$ cat src/rtl/bpu_update_sched_if.sv
// bpu_update_sched_if: request, update and init-sweep signals of the predictor update scheduler
interface bpu_update_sched_if #(
  parameter int PAY_W = 64,
  parameter int DEPTH = 4,
  parameter int IDX_W = 8
);
  logic                       req0_valid;
  logic [PAY_W-1:0]           req0_data;
  logic                       req0_ready;
  logic                       req1_valid;
  logic [PAY_W-1:0]           req1_data;
  logic                       req1_ready;
  logic                       upd_valid;
  logic [PAY_W-1:0]           upd_data;
  logic                       upd_ready;
  logic                       init_we;
  logic [IDX_W-1:0]           init_idx;
  logic [$clog2(DEPTH+1)-1:0] fifo_cnt;
  modport master (
    output req0_valid, req0_data, req1_valid, req1_data, upd_ready,
    input  req0_ready, req1_ready, upd_valid, upd_data, init_we, init_idx, fifo_cnt
  );
  modport slave (
    input  req0_valid, req0_data, req1_valid, req1_data, upd_ready,
    output req0_ready, req1_ready, upd_valid, upd_data, init_we, init_idx, fifo_cnt
  );
endinterface

$ cat src/rtl/bpu_update_sched.sv
// bpu_update_sched: sweeps predictor tables clear after reset, then serialises two in-order update slots through a FIFO
module bpu_update_sched #(
  parameter int PAY_W = 64,
  parameter int DEPTH = 4,
  parameter int IDX_W = 8
) (
  input logic               clk,
  input logic               rst_n,
  bpu_update_sched_if.slave bus
);
  localparam int CNT_W = $clog2(DEPTH + 1);
  localparam int PTR_W = $clog2(DEPTH);
  localparam logic [IDX_W-1:0] IDX_MAX = '1;
  typedef enum logic [1:0] {RST_HOLD, INIT, RUN} state_t;
  state_t            r_state, w_next;
  logic [IDX_W-1:0]  r_idx;
  logic [PAY_W-1:0]  r_mem [DEPTH];
  logic [PTR_W-1:0]  r_wp, r_rp, w_wp1;
  logic [CNT_W-1:0]  r_cnt, w_free;
  logic              w_run, w_push0, w_push1, w_pop;
  always_ff @(posedge clk) begin
    if (!rst_n) r_state <= RST_HOLD;
    else r_state <= w_next;
  end
  always_comb begin
    w_next = r_state;
    w_next = r_state == RST_HOLD ? INIT :
             (r_state == INIT && r_idx == IDX_MAX) ? RUN : r_state;
  end
  assign w_run         = r_state == RUN;
  assign w_free        = CNT_W'(DEPTH) - r_cnt;
  // slot 1 needs two credits whenever slot 0 is also presenting, keeping program order
  assign bus.req0_ready = w_run && w_free >= CNT_W'(1);
  assign bus.req1_ready = w_run && (bus.req0_valid ? w_free >= CNT_W'(2) : w_free >= CNT_W'(1));
  assign w_push0       = bus.req0_valid && bus.req0_ready;
  assign w_push1       = bus.req1_valid && bus.req1_ready;
  assign bus.upd_valid = r_cnt != '0;
  assign bus.upd_data  = r_mem[r_rp];
  assign w_pop         = bus.upd_valid && bus.upd_ready;
  assign w_wp1         = r_wp + PTR_W'(1);
  assign bus.init_we   = r_state == INIT;
  assign bus.init_idx  = r_idx;
  assign bus.fifo_cnt  = r_cnt;
  always_ff @(posedge clk) begin
    if (!rst_n) r_idx <= '0;
    else r_idx <= (r_state == INIT && r_idx != IDX_MAX) ? r_idx + IDX_W'(1) : '0;
  end
  always_ff @(posedge clk) begin
    if (!rst_n) begin
      r_wp  <= '0;
      r_rp  <= '0;
      r_cnt <= '0;
    end else begin
      r_wp  <= r_wp + PTR_W'(w_push0) + PTR_W'(w_push1);
      r_rp  <= r_rp + PTR_W'(w_pop);
      r_cnt <= r_cnt + CNT_W'(w_push0) + CNT_W'(w_push1) - CNT_W'(w_pop);
    end
  end
  always_ff @(posedge clk) begin
    if (w_push0) r_mem[r_wp] <= bus.req0_data;
    if (w_push1) r_mem[w_push0 ? w_wp1 : r_wp] <= bus.req1_data;
  end
endmodule

$ cat src/flat_wrapper.sv
// flat-port wrapper written by rule: the top's interface ports become plain ports
module bpu_update_sched_flat 
#(
  parameter int PAY_W = 64,
  parameter int DEPTH = 4,
  parameter int IDX_W = 8
)
  (clk, rst_n, bus_req0_valid, bus_req0_data, bus_req1_valid, bus_req1_data, bus_upd_ready, bus_req0_ready, bus_req1_ready, bus_upd_valid, bus_upd_data, bus_init_we, bus_init_idx, bus_fifo_cnt);
  bpu_update_sched_if #(.PAY_W(PAY_W), .DEPTH(DEPTH), .IDX_W(IDX_W)) bus_i ();
  input logic clk;
  input logic rst_n;
  input wire logic [$bits(bus_i.req0_valid)-1:0] bus_req0_valid;
  input wire logic [$bits(bus_i.req0_data)-1:0] bus_req0_data;
  input wire logic [$bits(bus_i.req1_valid)-1:0] bus_req1_valid;
  input wire logic [$bits(bus_i.req1_data)-1:0] bus_req1_data;
  input wire logic [$bits(bus_i.upd_ready)-1:0] bus_upd_ready;
  output wire logic [$bits(bus_i.req0_ready)-1:0] bus_req0_ready;
  output wire logic [$bits(bus_i.req1_ready)-1:0] bus_req1_ready;
  output wire logic [$bits(bus_i.upd_valid)-1:0] bus_upd_valid;
  output wire logic [$bits(bus_i.upd_data)-1:0] bus_upd_data;
  output wire logic [$bits(bus_i.init_we)-1:0] bus_init_we;
  output wire logic [$bits(bus_i.init_idx)-1:0] bus_init_idx;
  output wire logic [$bits(bus_i.fifo_cnt)-1:0] bus_fifo_cnt;
  assign bus_i.req0_valid = bus_req0_valid;
  assign bus_i.req0_data = bus_req0_data;
  assign bus_i.req1_valid = bus_req1_valid;
  assign bus_i.req1_data = bus_req1_data;
  assign bus_i.upd_ready = bus_upd_ready;
  assign bus_req0_ready = bus_i.req0_ready;
  assign bus_req1_ready = bus_i.req1_ready;
  assign bus_upd_valid = bus_i.upd_valid;
  assign bus_upd_data = bus_i.upd_data;
  assign bus_init_we = bus_i.init_we;
  assign bus_init_idx = bus_i.init_idx;
  assign bus_fifo_cnt = bus_i.fifo_cnt;
  bpu_update_sched #(.PAY_W(PAY_W), .DEPTH(DEPTH), .IDX_W(IDX_W)) u_core (.clk(clk), .rst_n(rst_n), .bus(bus_i));
endmodule
$ cat config.mk
export PLATFORM = asap7
export DESIGN_NAME = bpu_update_sched_flat
export DESIGN_NICKNAME = d
export VERILOG_FILES = /design/src/rtl/bpu_update_sched_if.sv /design/src/rtl/bpu_update_sched.sv /design/src/flat_wrapper.sv
export SDC_FILE = /design/constraint.sdc
export NUM_CORES = 1
export LEC_CHECK = 0
export ABC_AREA = 1
export BUFFER_PORTS_ARGS = -buffer_cell BUFx2_ASAP7_75t_R
export CORE_AREA = 3 3 34.9 35.1
export CORNER = BC
export CTS_CLUSTER_DIAMETER = 25
export CTS_CLUSTER_SIZE = 25
export DETAILED_ROUTE_END_ITERATION = 6
export DIE_AREA = 0 0 37.9 38.1
export GPL_TIMING_DRIVEN = 0
export PLACE_DENSITY_LB_ADDON = 0.12
export SYNTH_ARGS = -nofsm -noshare
export SYNTH_HDL_FRONTEND = slang
export SYNTH_SLANG_ARGS = --single-unit
export TNS_END_PERCENT = 5
$ cat constraint.sdc
# times in ps, capacitances in fF
create_clock -name clk -period 730 [get_ports clk]
set_input_delay 36.5 -clock clk [delete_from_list [all_inputs] [get_ports clk]]
set_output_delay 36.5 -clock clk [all_outputs]
set_load 1 [all_outputs]
==> results of run 1 <==
==> registers in the layout, indices dropped and copies added (netlist names) <==
name,flops
u_core.bus.init_idx,8
u_core.r_state,2
u_core.r_mem,256
u_core.bus.fifo_cnt,3
u_core.r_wp,2
u_core.r_rp,2
==> cells in the mapped netlist (all sizes together) <==
cell    count  share of area [%]
AND2        8               0.23
AND3        6               0.17
AO21      320                9.2
AOI21     134                5.2
AOI211      1              0.058
BUF       219                8.4
DFFHQN    273                 26
FA          3               0.20
INV       280                4.1
NAND2     465                 15
NAND3     260                 14
NOR2       82                2.4
OA21        5               0.17
OAI21     389                 15
XNOR2       2               0.11
XOR2        4               0.21
==> stage by stage <==
stage          instance area (um2)  setup WS (ps)  total power, W  util (%)  instances
2_1_floorplan                  303            449         0.00109         -       2451
3_3_place_gp                   327            405         0.00129      32.2       2958
3_5_place_dp                   327            405         0.00129      32.2       2958
4_1_cts                        354            394         0.00170      34.9       3291
5_1_grt                        354            376         0.00174      34.9       3291
6_report                       354            391         0.00168      34.9       3291
==> worst paths after layout <==
check,slack (ps),to,cells after the start
max,391,u_core.r_mem[1][17]$_DFFE_PP_,11
min,6,u_core.r_mem[1][29]$_DFFE_PP_,4
max reg2reg,391,u_core.r_mem[1][17]$_DFFE_PP_,11
min reg2reg,43,u_core.r_mem[3][34]$_DFFE_PP_,2
==> cell type report <==
type | instances | area share (%)
Buffer | 219 | 7.14
Clock buffer | 16 | 1.27
Inverter | 280 | 3.47
Multi-Input combinational cell | 1679 | 52.4
Sequential cell | 273 | 22.5
Tap cell | 296 | 2.44
Timing Repair Buffer | 528 | 10.9
==> power by group <==
group | switching (W) | internal, W | leakage, nW
Sequential | 0.0000324 | 0.000637 | 40.1
Clock | 0.000207 | 0.000173 | 4.46
Combinational | 0.000331 | 0.000299 | 200
==> what timing repair did <==
item                      CTS  global route
hold buffers              317             0
hold endpoints to repair  200             0
setup buffers               0             0
==> kinds of logic after synthesis <==
kind of cell | count (synthesis) | share of synthesized area [%]
XOR/XNOR | 6 | 0.318
AO/OA/AOI/OAI | 849 | 29.6
buffers and inverters | 499 | 12.4
AND/OR/NAND/NOR | 821 | 31.2
adder cells (fa/ha/maj) | 3 | 0.202
flip-flops | 273 | 26.3
==> per-layer routing <==
layer  global-route usage, %  vias to the layer above  part of all wire (%)
M7                         0                        -                     0
M6                         0                        0                     0
M5                      1.76                        2                   3.6
M4                      2.06                      177                   7.5
M3                      17.1                     1063                    48
M2                      18.7                    13200                    41
M1                         -                     9050                     -
==> worst reg2reg max path, stage by stage, from the launching register on <==
cell	delay, ps
DFFHQNx1	58
NAND2x2	18
INVx2	9
AOI21x1	29
NAND3x2	23
FAx1	42
AND2x2	27
BUFx2	29
BUFx2	42
OAI21x1	27
OAI21x1	11
BUFx2	14
==> impl_metrics.yaml, run 1 <==
timing:
  tns_ps: 0
  timing.final.crit_share_pct: 46.5
  fmax_ghz: 2.95
  report.final.slew_viol_count: 0
  timing.slew.headroom_pct: 77.3
  rsz0062_at_grt: "no"
  worst_slew_pin_slew_ps: 72.6
  finalClockSkew_ps: 5.62
  fin_hold_ws_ps: 6.02
  hold_viol: 0
  period_needed_ps: 339
  final-setup-viol-count: 0
floorplanning:
  die_area_um2: 1440
  die_x_um: 37.9
  die_height_um: 38.1
  core_um2: 1020
  start_util_pct: 29.8
  io_pins: 212
  num_rows: 118
clock_network:
  cts_resized: 0
  clkSinkCount: 273
  htree_levels: 1
  clockRootBuffer: "BUFx8"
  tritoncts: "done"
  cts_buffers: 14
  clk_pin_slew_ps: 15
  clockBufferDepth: 3
  clock_latency_ps: 67
setup_path:
  worstPathArrival_ps: 396
  r2r-start: "u_core.bus.fifo_cnt[1]$_SDFF_PN0_"
  path_max_fanout: 10
  cp_num_buf_inv: 4
  critPathKind: "register to register"
  crit_chain: "NAND2x2 -> INVx2 -> AOI21x1 -> NAND3x2 -> FAx1 -> AND2x2 -> BUFx2 -> BUFx2 -> OAI21x1 -> OAI21x1 -> BUFx2"
  crit_family: "buffers and inverters"
  worst_path_max_delay_cell: "DFFHQNx1"
  worst_setup_path_end_kind: "register"
  critPathRequiredTime_ps: 787
  setup.worst_path.start: "u_core.bus.fifo_cnt[1]$_SDFF_PN0_"
  critPathLaunchType: "register"
  critPathMaxStageDelay_ps: 58
  crit_top_cell: "BUFx2"
power_and_ir_drop:
  p_leak_nw: 245
  power_density_nw_per_um2: 4740
  peakVddDrop_mv: 1.94
route:
  ant_nets: 0
  route.m4.wl_um: 768
  initialDrtViolationCount: 252
  dr_wl_m3_mm: 4.91
  dr.pass1.iters: 4
  wl_per_cell_um: 3.10
  viasPerCell: 7.13
  wl_m2_mm: 4.15
  drc: 0
  vias: 23500
  wl_mm: 10.2
worst_hold_path:
  min_path_type: "input pin to register"
  min_from: "bus_req0_data[29]"
global_routing:
  grt_first_pass_wirelength_mm: 14.4
  gr-total-overflow: 0
  grt_max_degree: 26
  grt_usage_pct: 8.22
  grt_pass1_vias: 22000
synth:
  synth.avg_cell_area_um2: 0.124
  ys.warnings.count: 1
  ys_ff_latch: 273
  synth_area_um2: 303
  synthCells: 2451
  yosysUniqueCellTypes: 26
  yosysSeqAreaShare_pct: 26.3
  synth_fp_nets: 2587
cells_and_area:
  drive_gt1_share_pct: 28.2
  n_antenna_cell: 0
  area_growth_pct: 17.0
  fillers: 5022
  seq_area_um2: 79.6
  nNetsFinal: 3131
  most-common-layout-cells: "BUFx2, NAND2x1, OAI21x1"
  multi_input_area_um2: 186
  layout_commonest_cell: "BUFx2"
status:
  status: "complete, no violations"
run:
  maxCapViolations: 0
placement:
  place.port_buffers: 211
  routabilityCongestion: 0.563
  hpwl_mm: 7.35
Note: power is estimated with default switching activity, not from simulation.
==> inputs of run 2 (changes only) <==
--- a/config.mk
+++ b/config.mk
@@ -5,14 +5,14 @@
 export SDC_FILE = /design/constraint.sdc
 export NUM_CORES = 1
 export LEC_CHECK = 0
-export ABC_AREA = 1
+export ABC_AREA = 0
 export BUFFER_PORTS_ARGS = -buffer_cell BUFx2_ASAP7_75t_R
-export CORE_AREA = 3 3 34.9 35.1
+export CORE_AREA = 3 3 31.9 32.1
 export CORNER = BC
 export CTS_CLUSTER_DIAMETER = 25
 export CTS_CLUSTER_SIZE = 25
 export DETAILED_ROUTE_END_ITERATION = 6
-export DIE_AREA = 0 0 37.9 38.1
+export DIE_AREA = 0 0 34.9 35.1
 export GPL_TIMING_DRIVEN = 0
 export PLACE_DENSITY_LB_ADDON = 0.12
 export SYNTH_ARGS = -nofsm -noshare
==> constraint.sdc (replaced) <==
# times in ps, capacitances in fF
create_clock -name clk -period 275 [get_ports clk]
set_input_delay 13.75 -clock clk [delete_from_list [all_inputs] [get_ports clk]]
set_output_delay 13.75 -clock clk [all_outputs]
set_load 1 [all_outputs]
==> impl_metrics.yaml, run 2 <==
status:
  status: "finished, violations left"
  violations: "negative setup slack"
timing:
  rsz0062_at_grt: "yes"
  finalClockSkew_ps: 6.08
  fmax_ghz: 3.52
  period_needed_ps: 284
  report.final.slew_viol_count: 0
  worst_slew_pin_slew_ps: 113
  final-setup-viol-count: 108
  fin_hold_ws_ps: 2.45
  timing.final.crit_share_pct: 103
  setup_slack_ps: -9.05
  hold_viol: 0
  timing.slew.headroom_pct: 64.8
clock_network:
  cts_buffers: 14
  htree_levels: 1
  clock_latency_ps: 66
  clockRootBuffer: "BUFx8"
  clockBufferDepth: 3
  clk_pin_slew_ps: 25
  clkSinkCount: 273
  tritoncts: "done"
setup_path:
  critPathKind: "register to register"
  critPathRequiredTime_ps: 335
  path_max_fanout: 8
  crit_chain: "AND2x4 -> AO211x2 -> INVx4 -> BUFx12f -> NAND2x2 -> XOR2x2 -> FAx1 -> FAx1 -> XNOR2x2 -> XNOR2x2 -> AND2x2"
  worstPathArrival_ps: 345
  critPathLaunchType: "register"
  worst_path_max_delay_cell: "DFFHQNx2"
  critPathMaxStageDelay_ps: 46
  worst_setup_path_end_kind: "register"
placement:
  place.port_buffers: 209
  routabilityCongestion: 0.572
  hpwl_mm: 6.67
synth:
  synth_compound_area_share_pct: 39.5
  async_flop_share_pct: 0
  synth_area_um2: 249
  synth_xor_area_share_pct: 0.387
  synth_ff_type: "DFFHQNx1"
  yosys.area.top_type: "DFFHQNx1"
  synth.top_cell.area_share_pct: 32.0
  synth_comb_area_leader: "compound AO/OA/AOI/OAI gates"
  ys_ff_latch: 273
  yosysSeqAreaShare_pct: 32.0
  synthAdderAreaFrac_pct: 0.246
  ys.warnings.count: 1
  synth.avg_cell_area_um2: 0.125
  synthTopCellsByArea: "DFFHQNx1, AO21x1, AO211x2"
  synthCells: 1985
  yosysUniqueCellTypes: 30
  synthMostInstantiatedCell: "AO21x1"
  synth_fp_nets: 2121
  ys_top_cells_by_count: "AO21x1, DFFHQNx1, OA21x2, INVx1, AND4x1"
  synth_simple_gate_area_share_pct: 16.6
global_routing:
  grt_max_degree: 26
  gr-total-overflow: 0
  grt_pass1_vias: 20500
  grt_first_pass_wirelength_mm: 13.4
  grt_usage_pct: 8.97
route:
  wl_per_cell_um: 3.28
  dr.pass1.iters: 5
  wl_mm: 9.67
  route.m4.wl_um: 896
  initialDrtViolationCount: 355
  viasPerCell: 7.62
  vias: 22500
  dr_wl_m3_mm: 4.58
  drc: 0
  wl_m2_mm: 3.87
  ant_nets: 0
floorplanning:
  core_um2: 825
  die_height_um: 35.1
  num_rows: 106
  die_x_um: 34.9
  start_util_pct: 30.1
  die_area_um2: 1220
  io_pins: 212
power_and_ir_drop:
  power_density_nw_per_um2: 13100
  p_total_w: 0.00413
  power.internal_w: 0.00276
  peakVddDrop_mv: 5.22
  p_leak_nw: 241
  pwr-share-comb_pct: 39.0
  p_seq_share_pct: 36.8
  clock_power_share_pct: 24.1
  sw_frac_of_total_pct: 33.2
  p_switching_w: 0.00137
run:
  maxCapViolations: 0
cells_and_area:
  multi_input_area_um2: 141
  area_growth_pct: 26.9
  fillers: 4343
  drive_gt1_share_pct: 52.2
  n_antenna_cell: 0
  post-route-util_pct: 38.2
  largest_reg_flops: 256
  most-common-layout-cells: "BUFx2, AO21x1, DFFHQNx1"
  layout_commonest_cell: "BUFx2"
  seq_area_um2: 79.6
  largest_register: "u_core.r_mem"
  nNetsFinal: 2821
worst_hold_path:
  min_path_type: "input pin to register"
## run 2: cell count changes in the layout (fill, tap and decap cells not counted), sizes merged, moves of 18 or more
cell,previous run,this run
NOR2,82,64
BUF,763,915
AOI21,134,5
INV,280,211
AO21,320,384
OA211,0,65
OAI21,389,1
NAND2,465,139
NAND3,260,2
OA21,5,258
AND4,0,192
AO211,0,129
## run 2: power by group through the flow
stage                     sequential, W  combinational [W]  clock [W]
after CTS                       0.00153            0.00163    0.00101
after floorplan                 0.00158           0.000977          0
after global placement          0.00158            0.00150          0
final                           0.00152            0.00161   0.000997
after global routing            0.00152            0.00170    0.00105
after detailed placement        0.00158            0.00150          0
## run 2: per-layer routing
metal	vias to the layer above	GRT usage, %	part of all wire [%]
M3	1259	18.3	47
M2	12700	20.6	40
M1	8367	-	-
M4	154	2.65	9.3
M5	0	1.78	3.3
M6	0	0	0
M7	-	0	0
## run 2: per-stage QoR
step                      instance area (um2)  setup TNS, ps  std cells  setup WS [ps]
final                                     316           -412       2951          -9.05
after global routing                      316          -1369       2951          -16.0
after CTS                                 312           -328       2929          -11.3
after detailed placement                  272          -7758       2460          -70.8
after global placement                    272          -7811       2460          -71.7
after floorplan                           249          -1762       1985          -22.1
## run 2: repair_timing
action	CTS	global route
setup endpoints to repair	179	177
pin swaps	6	8
hold buffers	439	2
hold endpoints to repair	271	2
gates resized for setup	70	55
cloned	2	5
setup buffers	14	16
## run 2: layout make-up
cell class	count	area share (%)
plain buffers	212	7.05
inverters	211	2.95
well taps	266	2.46
multi-input cells	1286	44.8
clock buffers	16	1.42
repair buffers	687	16.1
flip-flops and latches	273	25.2
## run 2: critical path, delay by kind of cell, from the launching register on
family                   cells  cell delay (ps)
AO/OA/AOI/OAI                1               26
AND/OR/NAND/NOR              3               50
flip-flops                   1               46
XOR/XNOR                     3               79
buffers and inverters        2               27
adder cells (fa/ha/maj)      2               40
## run 2: worst paths after layout
check | slack [ps] | from | endpoint | cells past startpoint
setup / recovery | -9 | u_core.bus.fifo_cnt[0]$_SDFF_PN0_ | u_core.bus.fifo_cnt[2]$_SDFF_PN0_ | 11
hold / removal | 2 | bus_req0_data[61] | u_core.r_mem[1][61]$_DFFE_PP_ | 5
setup reg to reg | -9 | u_core.bus.fifo_cnt[0]$_SDFF_PN0_ | u_core.bus.fifo_cnt[2]$_SDFF_PN0_ | 11
hold reg to reg | 45 | u_core.r_mem[1][4]$_DFFE_PP_ | u_core.r_mem[1][4]$_DFFE_PP_ | 2
## run 2: cells by family after synthesis
| group | count (synthesis) |
|---|---|
| XOR/XNOR | 6 |
| AO/OA/AOI/OAI | 842 |
| flip-flops | 273 |
| adder cells (fa/ha/maj) | 3 |
| AND/OR/NAND/NOR | 435 |
| buffers and inverters | 426 |
